### src/rtl/debounce4_pkg.sv
// Shared types and constants for the four-channel debouncer.
// Build option: DEBOUNCE4_SYNC_EN adds a two-flop input synchronizer.
package debounce4_pkg;

   typedef enum logic {
      IDLE = 1'b0,
      PEND = 1'b1
   } ch_state_t;

   localparam int NUM_CH = 4;

   function automatic int cnt_width(input int cycles);
      int w;
      for (w = 1; (1 << w) < cycles; w++) begin
      end
      return w;
   endfunction

endpackage

### src/rtl/debounce_ch.sv
// One debounce channel: optional synchronizer, hold counter, FSM, output flops.
// Build option: DEBOUNCE4_SYNC_EN inserts a two-flop synchronizer on din.
module debounce_ch
   import debounce4_pkg::*;
#(
   parameter int DEBOUNCE_CYCLES = 16
) (
   input  logic clk,
   input  logic rst,
   input  logic din,
   output logic dout,
   output logic chg,
   output logic idle
);

   localparam int CW = cnt_width(DEBOUNCE_CYCLES);
   localparam logic [CW-1:0] LAST = CW'(DEBOUNCE_CYCLES - 1);

   ch_state_t     state;
   logic [CW-1:0] cnt;
   logic          smp;

`ifdef DEBOUNCE4_SYNC_EN
   logic sync1;
   logic sync2;

   always_ff @(posedge clk) begin
      if (rst) begin
         sync1 <= 1'b0;
         sync2 <= 1'b0;
      end else begin
         sync1 <= din;
         sync2 <= sync1;
      end
   end

   assign smp = sync2;
`else
   assign smp = din;
`endif

   assign idle = (state == IDLE);

   always_ff @(posedge clk) begin
      if (rst) begin
         state <= IDLE;
         cnt   <= '0;
         dout  <= 1'b0;
         chg   <= 1'b0;
      end else begin
         chg <= 1'b0;
         unique case (state)
            IDLE: begin
               if (smp != dout) begin
                  state <= PEND;
                  cnt   <= CW'(1);
               end
            end
            PEND: begin
               if (smp == dout) begin
                  state <= IDLE;
                  cnt   <= '0;
               end else if (cnt == LAST) begin
                  // Level held long enough: commit it and flag the change.
                  dout  <= smp;
                  chg   <= 1'b1;
                  cnt   <= '0;
                  state <= IDLE;
               end else begin
                  cnt <= cnt + CW'(1);
               end
            end
         endcase
      end
   end

endmodule

### src/rtl/debounce4.sv
// Four independent debounce channels plus a registered all-idle flag.
// Build option: DEBOUNCE4_SYNC_EN adds a two-flop synchronizer per input.
module debounce4
   import debounce4_pkg::*;
#(
   parameter int DEBOUNCE_CYCLES = 16
) (
   input  logic       CLK,
   input  logic       RST,
   input  logic       I0,
   input  logic       I1,
   input  logic       I2,
   input  logic       I3,
   output logic       O0,
   output logic       O1,
   output logic       O2,
   output logic       O3,
   output logic [3:0] CHG,
   output logic       STABLE
);

   logic [NUM_CH-1:0] din;
   logic [NUM_CH-1:0] dout;
   logic [NUM_CH-1:0] idle;

   assign din = {I3, I2, I1, I0};
   assign {O3, O2, O1, O0} = dout;

   for (genvar n = 0; n < NUM_CH; n++) begin : g_ch
      debounce_ch #(
         .DEBOUNCE_CYCLES(DEBOUNCE_CYCLES)
      ) u_ch (
         .clk  (CLK),
         .rst  (RST),
         .din  (din[n]),
         .dout (dout[n]),
         .chg  (CHG[n]),
         .idle (idle[n])
      );
   end

   always_ff @(posedge CLK) begin
      if (RST) begin
         STABLE <= 1'b1;
      end else begin
         STABLE <= &idle;
      end
   end

endmodule

### config.mk
export PLATFORM = ihp-sg13g2
export DESIGN_NAME = debounce4
export DESIGN_NICKNAME = d
export VERILOG_FILES = /design/src/rtl/debounce4_pkg.sv /design/src/rtl/debounce_ch.sv /design/src/rtl/debounce4.sv
export SDC_FILE = /design/constraint.sdc
export NUM_CORES = 1
export LEC_CHECK = 0
export BUFFER_PORTS_ARGS = -buffer_cell sg13g2_buf_2
export CAP_MARGIN = 20
export CORE_MARGIN = 24
export CORE_UTILIZATION = 50
export DETAILED_ROUTE_END_ITERATION = 7
export GPL_ROUTABILITY_DRIVEN = 1
export PLACE_DENSITY = 0.74
export SLEW_MARGIN = 40
export SYNTH_ARGS = -nofsm -noshare
export SYNTH_HDL_FRONTEND = slang
export SYNTH_HIERARCHICAL = 1
export SYNTH_SLANG_ARGS = --single-unit
### constraint.sdc
create_clock -name CLK -period 0.8 [get_ports CLK]
set_input_delay 0.08 -clock CLK [delete_from_list [all_inputs] [get_ports CLK]]
set_output_delay 0.08 -clock CLK [all_outputs]
set_load 0.01 [all_outputs]
Word level (Yosys, flattened, before mapping)
Index checks and enable logic that the tools add are counted.
{ "word_totals": {"wordCells": 90, "output_inout_bits": 9, "inputBits": 6, "regBits": 29} }
{ "op_classes": {"reduce_logical": 9, "bitwise_logic": 8, "addsub": 4, "eq_ne": 16, "muxes": 36} }
{ "ops": {"columns": ["cell", "n"], "rows": [
  ["$mux W4", 12],
  ["$pmux W4 S2", 4],
  ["$add A4 B1 Y4 const B", 4],
  ["$eq A4 B4 Y1 const B", 4],
  ["$mux W1", 16],
  ["$reduce_and A3 Y1", 4],
  ["$reduce_or A3 Y1", 4],
  ["$ne A2 B2 Y1 const B", 4],
  ["$not A1 Y1", 8],
  ["$pmux W1 S2", 4],
  ["$eq A1 B1 Y1", 4],
  ["$ne A1 B1 Y1", 4],
  ["$reduce_and A4 Y1", 1]
]} }

Logic depth before layout (Yosys ltp)
Gate-level depths: netlist of the first run.
{ "depth": {"ltp_word": 4, "depth_mapped": 4, "ltp_nobuf": 4} }

Hierarchy
The synthesis of the first run kept the hierarchy.
{ "by_module_without_submodules": {"columns": ["module", "area_per_inst_um2", "instances", "cells_each", "seq_area_each_um2"], "rows": [
  ["debounce_ch", 622.3, 4, 36, 342.9],
  ["debounce4", 76.2, 1, 4, 49.0]
]} }

Worst setup path after synthesis of the first run
No wires, ideal clock.
{ "synth_path": {"kind": "flip-flop to flip-flop", "startpoint": "reg g_ch[0].u_ch.cnt[0]", "endpoint": "reg g_ch[0].u_ch.dout", "setup_time_ns": 0.119, "path_stages_with_launch": 5, "required_ns": 0.681, "t_arrival_ns": 0.707, "path_slack_ns": -0.026, "path_cell_list": "dfrbpq_1 and3_1 nand3_1 mux2_1 nor2b_1"} }
{ "synth_via": {"elab_chain_len": 2} }
{ "synth_lines": {"columns": ["item", "line", "rtl"], "rows": [
  ["start: declaration", "debounce_ch.sv:20", "logic [CW-1:0] cnt;"],
  ["start signal: assignment", "debounce_ch.sv:70", "cnt <= cnt + CW'(1);"],
  ["$eq A4 B4 Y1", "debounce_ch.sv:63", "end else if (cnt == LAST) begin"],
  ["$reduce_and A3 Y1 (no line)", null, null],
  ["end signal: assignment", "debounce_ch.sv:65", "dout <= smp;"],
  ["end: declaration", "debounce_ch.sv:11", "output logic dout,"]
]} }
Every way passes these cells.
A chain may end at the register's enable or synchronous reset.

Final worst setup path of the first run
{ "layout_path": {"startpoint": "reg g_ch[2].u_ch.cnt[1]", "endpoint": "reg g_ch[2].u_ch.dout"} }
{ "layout_via": {"elab_chain_len": 2} }
{ "layout_lines": {"columns": ["item", "line"], "rows": [
  ["start: declaration", "debounce_ch.sv:20"],
  ["start signal: assignment", "debounce_ch.sv:70"],
  ["$eq A4 B4 Y1", "debounce_ch.sv:63"],
  ["$reduce_and A3 Y1 (no line)", null],
  ["end signal: assignment", "debounce_ch.sv:65"],
  ["end: declaration", "debounce_ch.sv:11"]
]} }
Every way passes these cells.

==> results of run 1 <==
==> cells in the final DEF (no fill, tap or decap) <==
cell type | synthesis | final
o21ai_1 | 8 | 8
nand2_1 | 8 | 7
nor3_1 | 12 | 6
nand2_2 | 0 | 1
dfrbpq_2 | 0 | 8
nor3_2 | 0 | 6
nor2b_1 | 4 | 4
inv_1 | 12 | 15
tiehi | 5 | 29
buf_1 | 0 | 37
nand2b_1 | 1 | 1
xor2_1 | 8 | 8
nand4_1 | 5 | 5
buf_2 | 0 | 24
a21oi_1 | 12 | 11
and3_1 | 4 | 4
mux2_1 | 4 | 4
dfrbpq_1 | 29 | 21
nor2_1 | 8 | 8
nand3_1 | 20 | 20
xnor2_1 | 8 | 8
a21oi_2 | 0 | 1
buf_4 | 0 | 9
==> state kept, by name (all words and copies together) (netlist names) <==
register	cells
STABLE	1
g_ch.u_ch/cnt	16
g_ch.u_ch/chg	4
g_ch.u_ch/state	4
g_ch.u_ch/dout	4
==> worst max path at each step <==
stage / start / endpoint / slack [ns] / cells after the start
finish: g_ch[2].u_ch/cnt[1] / g_ch[2].u_ch/dout / -0.02 / 4
global route: g_ch[2].u_ch/dout / g_ch[2].u_ch/cnt[0] / -0.08 / 5
CTS: g_ch[2].u_ch/cnt[2] / g_ch[2].u_ch/dout / -0.006 / 4
detailed placement: g_ch[3].u_ch/dout / g_ch[3].u_ch/cnt[3] / -0.06 / 4
global placement: g_ch[0].u_ch/dout / g_ch[0].u_ch/cnt[3] / 0.01 / 4
floorplan: g_ch[0].u_ch/cnt[0] / g_ch[0].u_ch/dout / 0.002 / 4
==> kinds of logic after synthesis <==
group | after synthesis | synth area share, %
AO/OA/AOI/OAI | 20 | 7.07
flip-flops | 29 | 55.4
other | 5 | 1.41
XOR/XNOR | 16 | 9.05
AND/OR/NAND/NOR | 62 | 21.7
multiplexers | 4 | 2.83
buffers and inverters | 12 | 2.55
==> repair_timing <==
| action | 4_1_cts | 5_1_grt |
|---|---|---|
| pin swaps | 8 | 31 |
| gates resized for setup | 3 | 17 |
| setup endpoints to repair | 11 | 19 |
| setup buffers | 8 | 7 |
==> power by group through the flow <==
stage          Sequential [mW]  Combinational, mW  Clock, mW
6_report                  2.01              0.171      0.830
2_1_floorplan             2.04             0.0690          0
4_1_cts                   2.01              0.155      0.854
3_5_place_dp              2.03              0.145          0
3_3_place_gp              2.03              0.140          0
5_1_grt                   2.01              0.193      0.923
==> per-layer routing <==
metal   GRT usage (%)  up-vias  wire, um
Metal3           7.22       54      1780
Metal5              0        -        25
Metal2           12.2      575      2570
Metal1              -      689         -
Metal4              0        6       166
==> through the flow <==
stage / util (%) / instance area (um^2) / power (mW) / setup WS (ns)
2_1_floorplan: - / 2750 / 2.11 / 0.00187
3_3_place_gp: 63.7 / 3100 / 2.17 / 0.0115
3_5_place_dp: 63.7 / 3100 / 2.17 / -0.0574
4_1_cts: 68.5 / 3330 / 3.02 / -0.00590
5_1_grt: 70.7 / 3440 / 3.12 / -0.0828
6_report: 70.7 / 3440 / 3.01 / -0.0183
==> cell type report <==
type                    instances  area [um^2]
repair buffers                 58          464
clock inverters                 3         16.3
multi-input cells             102         1100
inverters                      12         65.3
tie cells                      29          210
flip-flops and latches         29         1440
clock buffers                  12          152
fillers                       225         1430
==> impl_metrics.json, run 1 <==
{
  "yosysWarnings": 7,
  "drive_gt1_share_pct": 20.0,
  "layout_setup_ws_ns": -0.0183,
  "yosysSeqAreaShare_pct": 55.4,
  "hold_viol": 0,
  "slew_headroom_pct": 92.1,
  "finalNonFillerCells": 245,
  "setup.worst_path.end_class": "flop",
  "synth_ff_type": "dfrbpq_1",
  "cts_hold_buf": 0,
  "status": "complete, but fails checks",
  "timing.fmax_ghz": 1.22,
  "setup_viol": 2,
  "reg2reg_slack_ns": -0.02,
  "htreeDepth": 3,
  "worst_pin_slew_ns": 0.197,
  "diodes": 0,
  "drv_fanout": 0,
  "p_int_mw": 2.52,
  "hold_ws_ns": 0.0291,
  "violations": "setup timing",
  "cts-root-buf": "buf_4",
  "viasPerCell": 5.40,
  "p_sw_share_pct": 16.1,
  "critical_path.top_delay_family": "simple AND/OR/NAND/NOR gates",
  "cts_buffer_depth": 2,
  "io_pins": 15,
  "cts_made_buffers": 9,
  "post-route-period-util_pct": 102,
  "globalplace.congestion": 0.468,
  "antenna_found_initial": 0,
  "worstHoldStart": "RST",
  "dieWidth_um": 120,
  "holdCritPathClass": "in -> reg",
  "p_leak_nw": 107,
  "cp_data_arrival_time_ns": 0.91,
  "clkLatencyLatePin_ns": 0.22,
  "cp_data_required_time_ns": 0.89,
  "syn_avg_cell_area_um2": 17.3,
  "wire_per_inst_um": 18.6,
  "yosysMostFrequentCell": "dfrbpq_1",
  "rsz0062_at_grt": "true",
  "initial_core_util_pct": 52.7,
  "cp_slowest_stage_delay_ns": 0.18,
  "grt.total_usage_pct": 4.72,
  "path_cells": "and3_1 -> nand3_1 -> mux2_1 -> nor2b_1",
  "grt_pass1_wl_um": 7370,
  "die_area_mm2": 0.0143,
  "syn_area_mm2": 0.00257,
  "grt_overflow_total": 0,
  "clock-sinks": 29,
  "final_max_slew_viol_count": 0,
  "yosysTopAreaCellShare_pct": 55.4,
  "route.detailed.drc": 0,
  "seq_power_share_pct": 66.7,
  "syn_to_final_growth_pct": 34.1,
  "die-height_um": 120,
  "r2r_end": "g_ch[2].u_ch/dout",
  "yosys.area.top_type": "dfrbpq_1",
  "crit_type": "reg -> reg",
  "p_per_area_mw_per_mm2": 875,
  "dp.cells": 217,
  "clkTransAtPathRegs_ns": 0.04,
  "synthCells": 148,
  "synth_seq_cells": 29,
  "pwr-share-comb_pct": 5.7,
  "drtPass1Iterations": 4,
  "min_to": "g_ch[0].u_ch/state",
  "reg2reg_depth": 4,
  "grt_pass1_vias": 1291,
  "r2r_start": "g_ch[2].u_ch/cnt[1]",
  "grt_max_degree": 9,
  "skew_ns": 0.00573,
  "rows": 18,
  "num_tap_cells": 0,
  "ir_drop_v": 0.00532,
  "startpoint_type": "flop",
  "ys_types": 16,
  "holdPathStages": 2,
  "cts_tree": "done",
  "setup_tns_ns": -0.0332,
  "synth_area_leaders": "dfrbpq_1 55%, nand3_1 7.1%, xnor2_1 4.5%",
  "coreArea_mm2": 0.00487,
  "critPathBufInv": 0,
  "ant_nets": 0,
  "drt-total-wl_um": 4550,
  "nets": 247,
  "drt_iter0_markers": 102,
  "drv_cap": 0,
  "dp_hpwl_um": 3160,
  "worst-path-max-fanout": 2,
  "port_buffers": 14,
  "p_sw_uw": 484,
  "yosys-top-cells-count": "29 x dfrbpq_1, 20 x nand3_1, 12 x a21oi_1, 12 x inv_1, 12 x nor3_1",
  "cp_slowest_cell": "dfrbpq_1",
  "vias": 1324,
  "clockPowerShare_pct": 27.6,
  "finalCriticalPeriod_ns": 0.818
}
Note: power is estimated with default switching activity, not from simulation.
==> inputs of run 2 (changes only) <==
--- a/config.mk
+++ b/config.mk
@@ -11,7 +11,7 @@
 export CORE_UTILIZATION = 50
 export DETAILED_ROUTE_END_ITERATION = 7
 export GPL_ROUTABILITY_DRIVEN = 1
-export PLACE_DENSITY = 0.74
+export PLACE_DENSITY = 0.82
 export SLEW_MARGIN = 40
 export SYNTH_ARGS = -nofsm -noshare
 export SYNTH_HDL_FRONTEND = slang
==> run 2 against run 1 <==
  * The run still ends with setup timing unresolved
  * Wire length grew 7.3%
  * Non-clock buffer count is 4 higher
  * Combinational power grew 6%
  * Count of clock-buffer cells in the layout is 1 higher
  * Critical endpoint unchanged
  * Highest routed layer is now Metal4
==> impl_metrics.json, run 2 (synthesis gave the netlist of run 1 again) <==
{
  "cp_data_arrival_time_ns": 0.91,
  "htreeDepth": 3,
  "regMostFlops": "g_ch.u_ch/cnt",
  "grt_pass1_wl_um": 7680,
  "worst-path-max-fanout": 2,
  "dp_hpwl_um": 3620,
  "p_leak_nw": 106,
  "route.detailed.drc": 0,
  "rows": 18,
  "syn_to_final_growth_pct": 36.4,
  "finalNonFillerCells": 250,
  "largest_register_ffs": 16,
  "grt_overflow_total": 0,
  "status": "complete, but fails checks",
  "drt-total-wl_um": 4880,
  "reg2reg_slack_ns": -0.02,
  "ant_nets": 0,
  "cts_tree": "done",
  "slew_headroom_pct": 91.9,
  "p_per_area_mw_per_mm2": 864,
  "rsz0062_at_grt": "true",
  "final_cell_mix": "37 x buf_1, 29 x tiehi, 29 x buf_2",
  "cp_data_required_time_ns": 0.89,
  "port_buffers": 14,
  "vias": 1306,
  "post-route-period-util_pct": 102,
  "drive_gt1_share_pct": 23.6,
  "coreArea_mm2": 0.00487,
  "skew_ns": 0.00498,
  "clkTransAtPathRegs_ns": 0.04,
  "drv_cap": 0,
  "crit_type": "reg -> reg",
  "grt_max_degree": 9,
  "final_max_slew_viol_count": 0,
  "die-height_um": 120,
  "initial_core_util_pct": 52.7,
  "cts_made_buffers": 9,
  "io_pins": 15,
  "r2r_end": "g_ch[2].u_ch/dout",
  "drtPass1Iterations": 4,
  "setup.worst_path.end_class": "flop",
  "nets": 251,
  "detailedPlace.worstSlack_ns": -0.0386,
  "dr_wl_metal3_um": 1660,
  "layout_commonest_cell": "buf_1",
  "r2r_start": "g_ch[2].u_ch/cnt[2]",
  "fillCellCount": 216,
  "grt.total_usage_pct": 4.97,
  "antenna_found_initial": 0,
  "dieWidth_um": 120,
  "cts-root-buf": "buf_4",
  "drv_fanout": 0,
  "clock-sinks": 29,
  "startpoint_type": "flop",
  "clkLatencyLatePin_ns": 0.21,
  "cts_buffer_depth": 2,
  "hold_viol": 0,
  "holdPathStages": 3,
  "timing.fmax_ghz": 1.22,
  "die_area_mm2": 0.0143,
  "globalplace.congestion": 0.481,
  "wl_metal2_um": 2970,
  "holdCritPathClass": "in -> reg",
  "finalCriticalPeriod_ns": 0.819,
  "layout_setup_ws_ns": -0.0188,
  "viasPerCell": 5.22,
  "wire_per_inst_um": 19.5,
  "ir_drop_v": 0.00997,
  "violations": "setup timing",
  "worst_pin_slew_ns": 0.204,
  "setup_tns_ns": -0.0595,
  "dp.cells": 220,
  "diodes": 0,
  "drt_iter0_markers": 64,
  "setup_viol": 6,
  "wl_metal4_um": 252,
  "min_to": "g_ch[3].u_ch/dout",
  "worstHoldStart": "I3",
  "reg2reg_depth": 4,
  "grt_pass1_vias": 1270,
  "p_total_mw": 3.02,
  "cp-startpoint": "g_ch[2].u_ch/cnt[2]",
  "num_tap_cells": 0
}
## run 2: layout make-up
type                            instances  area [um^2]  share of cell area [%]
Clock inverter                          3         16.3                   0.467
Clock buffer                           13          160                    4.56
Inverter                               12         67.1                    1.92
Timing Repair Buffer                   62          503                    14.4
Sequential cell                        29         1440                    41.0
Tie cell                               29          210                    6.01
Multi-Input combinational cell        102         1110                    31.7
## run 2: routing by layer
layer / vias up / global-route usage [%] / part of all wire (%)
Metal4: 0 / 0 / 5.2
Metal2: 552 / 14.7 / 61
Metal5: - / 0 / 0
Metal3: 52 / 6.21 / 34
Metal1: 702 / - / -
## run 2: power breakdown
part	internal (mW)	switching, mW
combinational	0.0676	0.113
sequential	2.00	0.0109
clock	0.477	0.356
total	2.54	0.480
## run 2: what timing repair did
item / 4_1_cts / 5_1_grt
endpoints found under the setup margin: 16 / 22
endpoints found under the hold margin: 0 / 0
setup buffers: 9 / 7
pin swaps: 13 / 27
resized for setup: 7 / 24
hold buffers: 0 / 0
## run 2: worst max path at each step
stage	to	slack [ns]
2_1_floorplan	g_ch[0].u_ch/dout	0.002
3_3_place_gp	g_ch[1].u_ch/dout	0.008
3_5_place_dp	g_ch[3].u_ch/cnt[1]	-0.04
4_1_cts	g_ch[1].u_ch/dout	-0.02
5_1_grt	g_ch[2].u_ch/cnt[3]	-0.08
6_report	g_ch[2].u_ch/dout	-0.02
## run 2: through the flow
step	area, um^2	utilization [%]	hold WS [ns]
floorplan	2750	-	0.133
global placement	3120	64.1	0.308
detailed placement	3120	64.1	0.311
CTS	3390	69.6	0.143
global route	3500	71.9	0.151
finish	3500	71.9	0.158
## run 2: critical path, stage by stage (launching register included)
cell	delay (ns)
dfrbpq_1	0.19
and3_1	0.14
nand3_1	0.11
mux2_1	0.16
nor2b_2	0.10
==> inputs of run 3 (changes only) <==
--- a/config.mk
+++ b/config.mk
@@ -9,6 +9,7 @@
 export CAP_MARGIN = 20
 export CORE_MARGIN = 24
 export CORE_UTILIZATION = 50
+export CTS_BUF_LIST = sg13g2_buf_8
 export DETAILED_ROUTE_END_ITERATION = 7
 export GPL_ROUTABILITY_DRIVEN = 1
 export PLACE_DENSITY = 0.82
==> run 3 against run 2 <==
  * The flow still finishes with violations (setup timing)
  * Total power is 15% higher
  * Combinational power hardly changed
  * Design area up 2.2%
  * Die area did not move
  * Worst setup slack got worse by 0.039 ns
  * Clock power is 55% higher
  * Maximum frequency fell by 4.6%
  * Cell count unchanged
  * Clock skew fell by 0.0017 ns
  * Wire length increased by 3.8%
  * Largest power group unchanged
==> impl_metrics.json, run 3 (synthesis gave the netlist of run 1 again) <==
{
  "clkTransAtPathRegs_ns": 0.03,
  "grt_max_degree": 9,
  "r2r_start": "g_ch[2].u_ch/cnt[2]",
  "use_metal3_pct": 6.36,
  "holdCritPathClass": "in -> reg",
  "seqCellArea_mm2": 0.00144,
  "setup.worst_path.end_class": "flop",
  "post-route-util_pct": 73.5,
  "detailedPlace.worstSlack_ns": -0.0386,
  "grt.total_usage_pct": 4.88,
  "dieWidth_um": 120,
  "ant_nets": 0,
  "pwr-share-comb_pct": 5.2,
  "diodes": 0,
  "fillCellCount": 209,
  "drt_iter0_markers": 127,
  "dp_hpwl_um": 3620,
  "cp_data_arrival_time_ns": 0.90,
  "nets": 251,
  "coreArea_mm2": 0.00487,
  "drive_gt1_share_pct": 23.2,
  "layout_commonest_cell": "buf_1",
  "vias": 1341,
  "finalCriticalPeriod_ns": 0.858,
  "p_leak_nw": 105,
  "io_pins": 15,
  "cts_buffer_depth": 2,
  "reg2reg_depth": 4,
  "fin_area_mm2": 0.00358,
  "p_sw_uw": 563,
  "multiInputGateArea_mm2": 0.00111,
  "hold_ws_ns": 0.206,
  "regMostFlops": "g_ch.u_ch/cnt",
  "crit_type": "reg -> reg",
  "cts_made_buffers": 9,
  "final_cell_mix": "33 x buf_1, 29 x tiehi, 29 x buf_2",
  "reg2reg_slack_ns": -0.06,
  "route.detailed.drc": 0,
  "use_metal2_pct": 14.1,
  "cts-root-buf": "buf_8",
  "startpoint_type": "flop",
  "ir_drop_v": 0.00756,
  "cp-startpoint": "g_ch[2].u_ch/cnt[2]",
  "port_buffers": 14,
  "htreeDepth": 3,
  "busiest_layer": "Metal2",
  "seq_power_share_pct": 57.8,
  "r2r_end": "g_ch[2].u_ch/dout",
  "drv_cap": 0,
  "post-route-period-util_pct": 107,
  "clkLatencyLatePin_ns": 0.17,
  "worst_pin_slew_ns": 0.209,
  "slew_headroom_pct": 91.6,
  "clock-sinks": 29,
  "grt_pass1_wl_um": 7540,
  "timing.fmax_ghz": 1.17,
  "metal4_usage_pct": 0,
  "p_int_mw": 2.92,
  "initial_core_util_pct": 52.7,
  "worst-path-max-fanout": 2,
  "drv_fanout": 0,
  "setup_viol": 6,
  "placed_area_mm2": 0.00312,
  "drt-total-wl_um": 5060,
  "grt_overflow_total": 0,
  "layout_setup_ws_ns": -0.0582,
  "skew_ns": 0.00329,
  "rows": 18,
  "largest_register_ffs": 16,
  "num_tap_cells": 0,
  "wire_per_inst_um": 20.2,
  "p_per_area_mw_per_mm2": 974,
  "globalplace.congestion": 0.481,
  "violations": "setup timing",
  "cts_tree": "done",
  "syn_to_final_growth_pct": 39.4,
  "drtPass1Iterations": 4,
  "final_max_slew_viol_count": 0,
  "status": "complete, but fails checks",
  "die-height_um": 120,
  "viasPerCell": 5.36,
  "grt_pass1_vias": 1259,
  "cts_hold_buf": 0,
  "die_area_mm2": 0.0143,
  "hold_viol": 0,
  "crit_end": "g_ch[2].u_ch/dout",
  "p_sw_share_pct": 16.2,
  "clockPowerShare_pct": 37.0,
  "rsz0062_at_grt": "true",
  "antenna_found_initial": 0,
  "cp_data_required_time_ns": 0.84
}
run 3: per-stage QoR:
step	setup TNS, ns	std cells	total power, mW
final	-0.102	250	3.48
after global routing	-0.682	250	3.58
after CTS	-0.0360	243	3.48
after detailed placement	-0.213	220	2.18
after global placement	0	220	2.17
after floorplan	0	172	2.11
run 3: critical path, stage by stage (launching register included):
cell and delay (ns):
dfrbpq_1 0.19, and3_1 0.16, nand3_1 0.12, mux2_1 0.17
nor2b_2 0.10
run 3: repair_timing:
item                       4_1_cts  5_1_grt
setup endpoints to repair       15       21
setup buffers                    7        8
pin swaps                        9       30
gates resized for setup          5       24
run 3: layout make-up:
type / instances / area share, %
Clock buffer: 9 / 5.94
Clock inverter: 7 / 1.07
Inverter: 12 / 1.83
Multi-Input combinational cell: 102 / 31.1
Sequential cell: 29 / 40.1
Tie cell: 29 / 5.89
Timing Repair Buffer: 62 / 14.1
run 3: power groups by stage:
stage          logic [mW]  registers (mW)  clock network (mW)
3_5_place_dp        0.151            2.03                   0
6_report            0.181            2.01                1.29
4_1_cts             0.159            2.01                1.31
2_1_floorplan      0.0690            2.04                   0
3_3_place_gp        0.142            2.03                   0
5_1_grt             0.202            2.01                1.36
run 3: worst min-delay path by stage:
stage | start | endpoint | slack [ns] | cells after the start
4_1_cts | I0 | g_ch[0].u_ch/dout | 0.20 | 3
5_1_grt | I3 | g_ch[3].u_ch/dout | 0.21 | 3
3_5_place_dp | g_ch[0].u_ch/chg | CHG[0] | 0.31 | 1
2_1_floorplan | RST | g_ch[0].u_ch/cnt[1] | 0.13 | 1
6_report | I3 | g_ch[3].u_ch/dout | 0.21 | 3
3_3_place_gp | g_ch[1].u_ch/cnt[3] | g_ch[1].u_ch/cnt[3] | 0.31 | 2
run 3: metal layers:
layer | up-vias | share of wire (%) | routed length, um
Metal3 | 61 | 34 | 1720
Metal1 | 703 | - | -
Metal5 | - | 0 | 0
Metal2 | 577 | 60 | 3010
Metal4 | 0 | 6.4 | 324
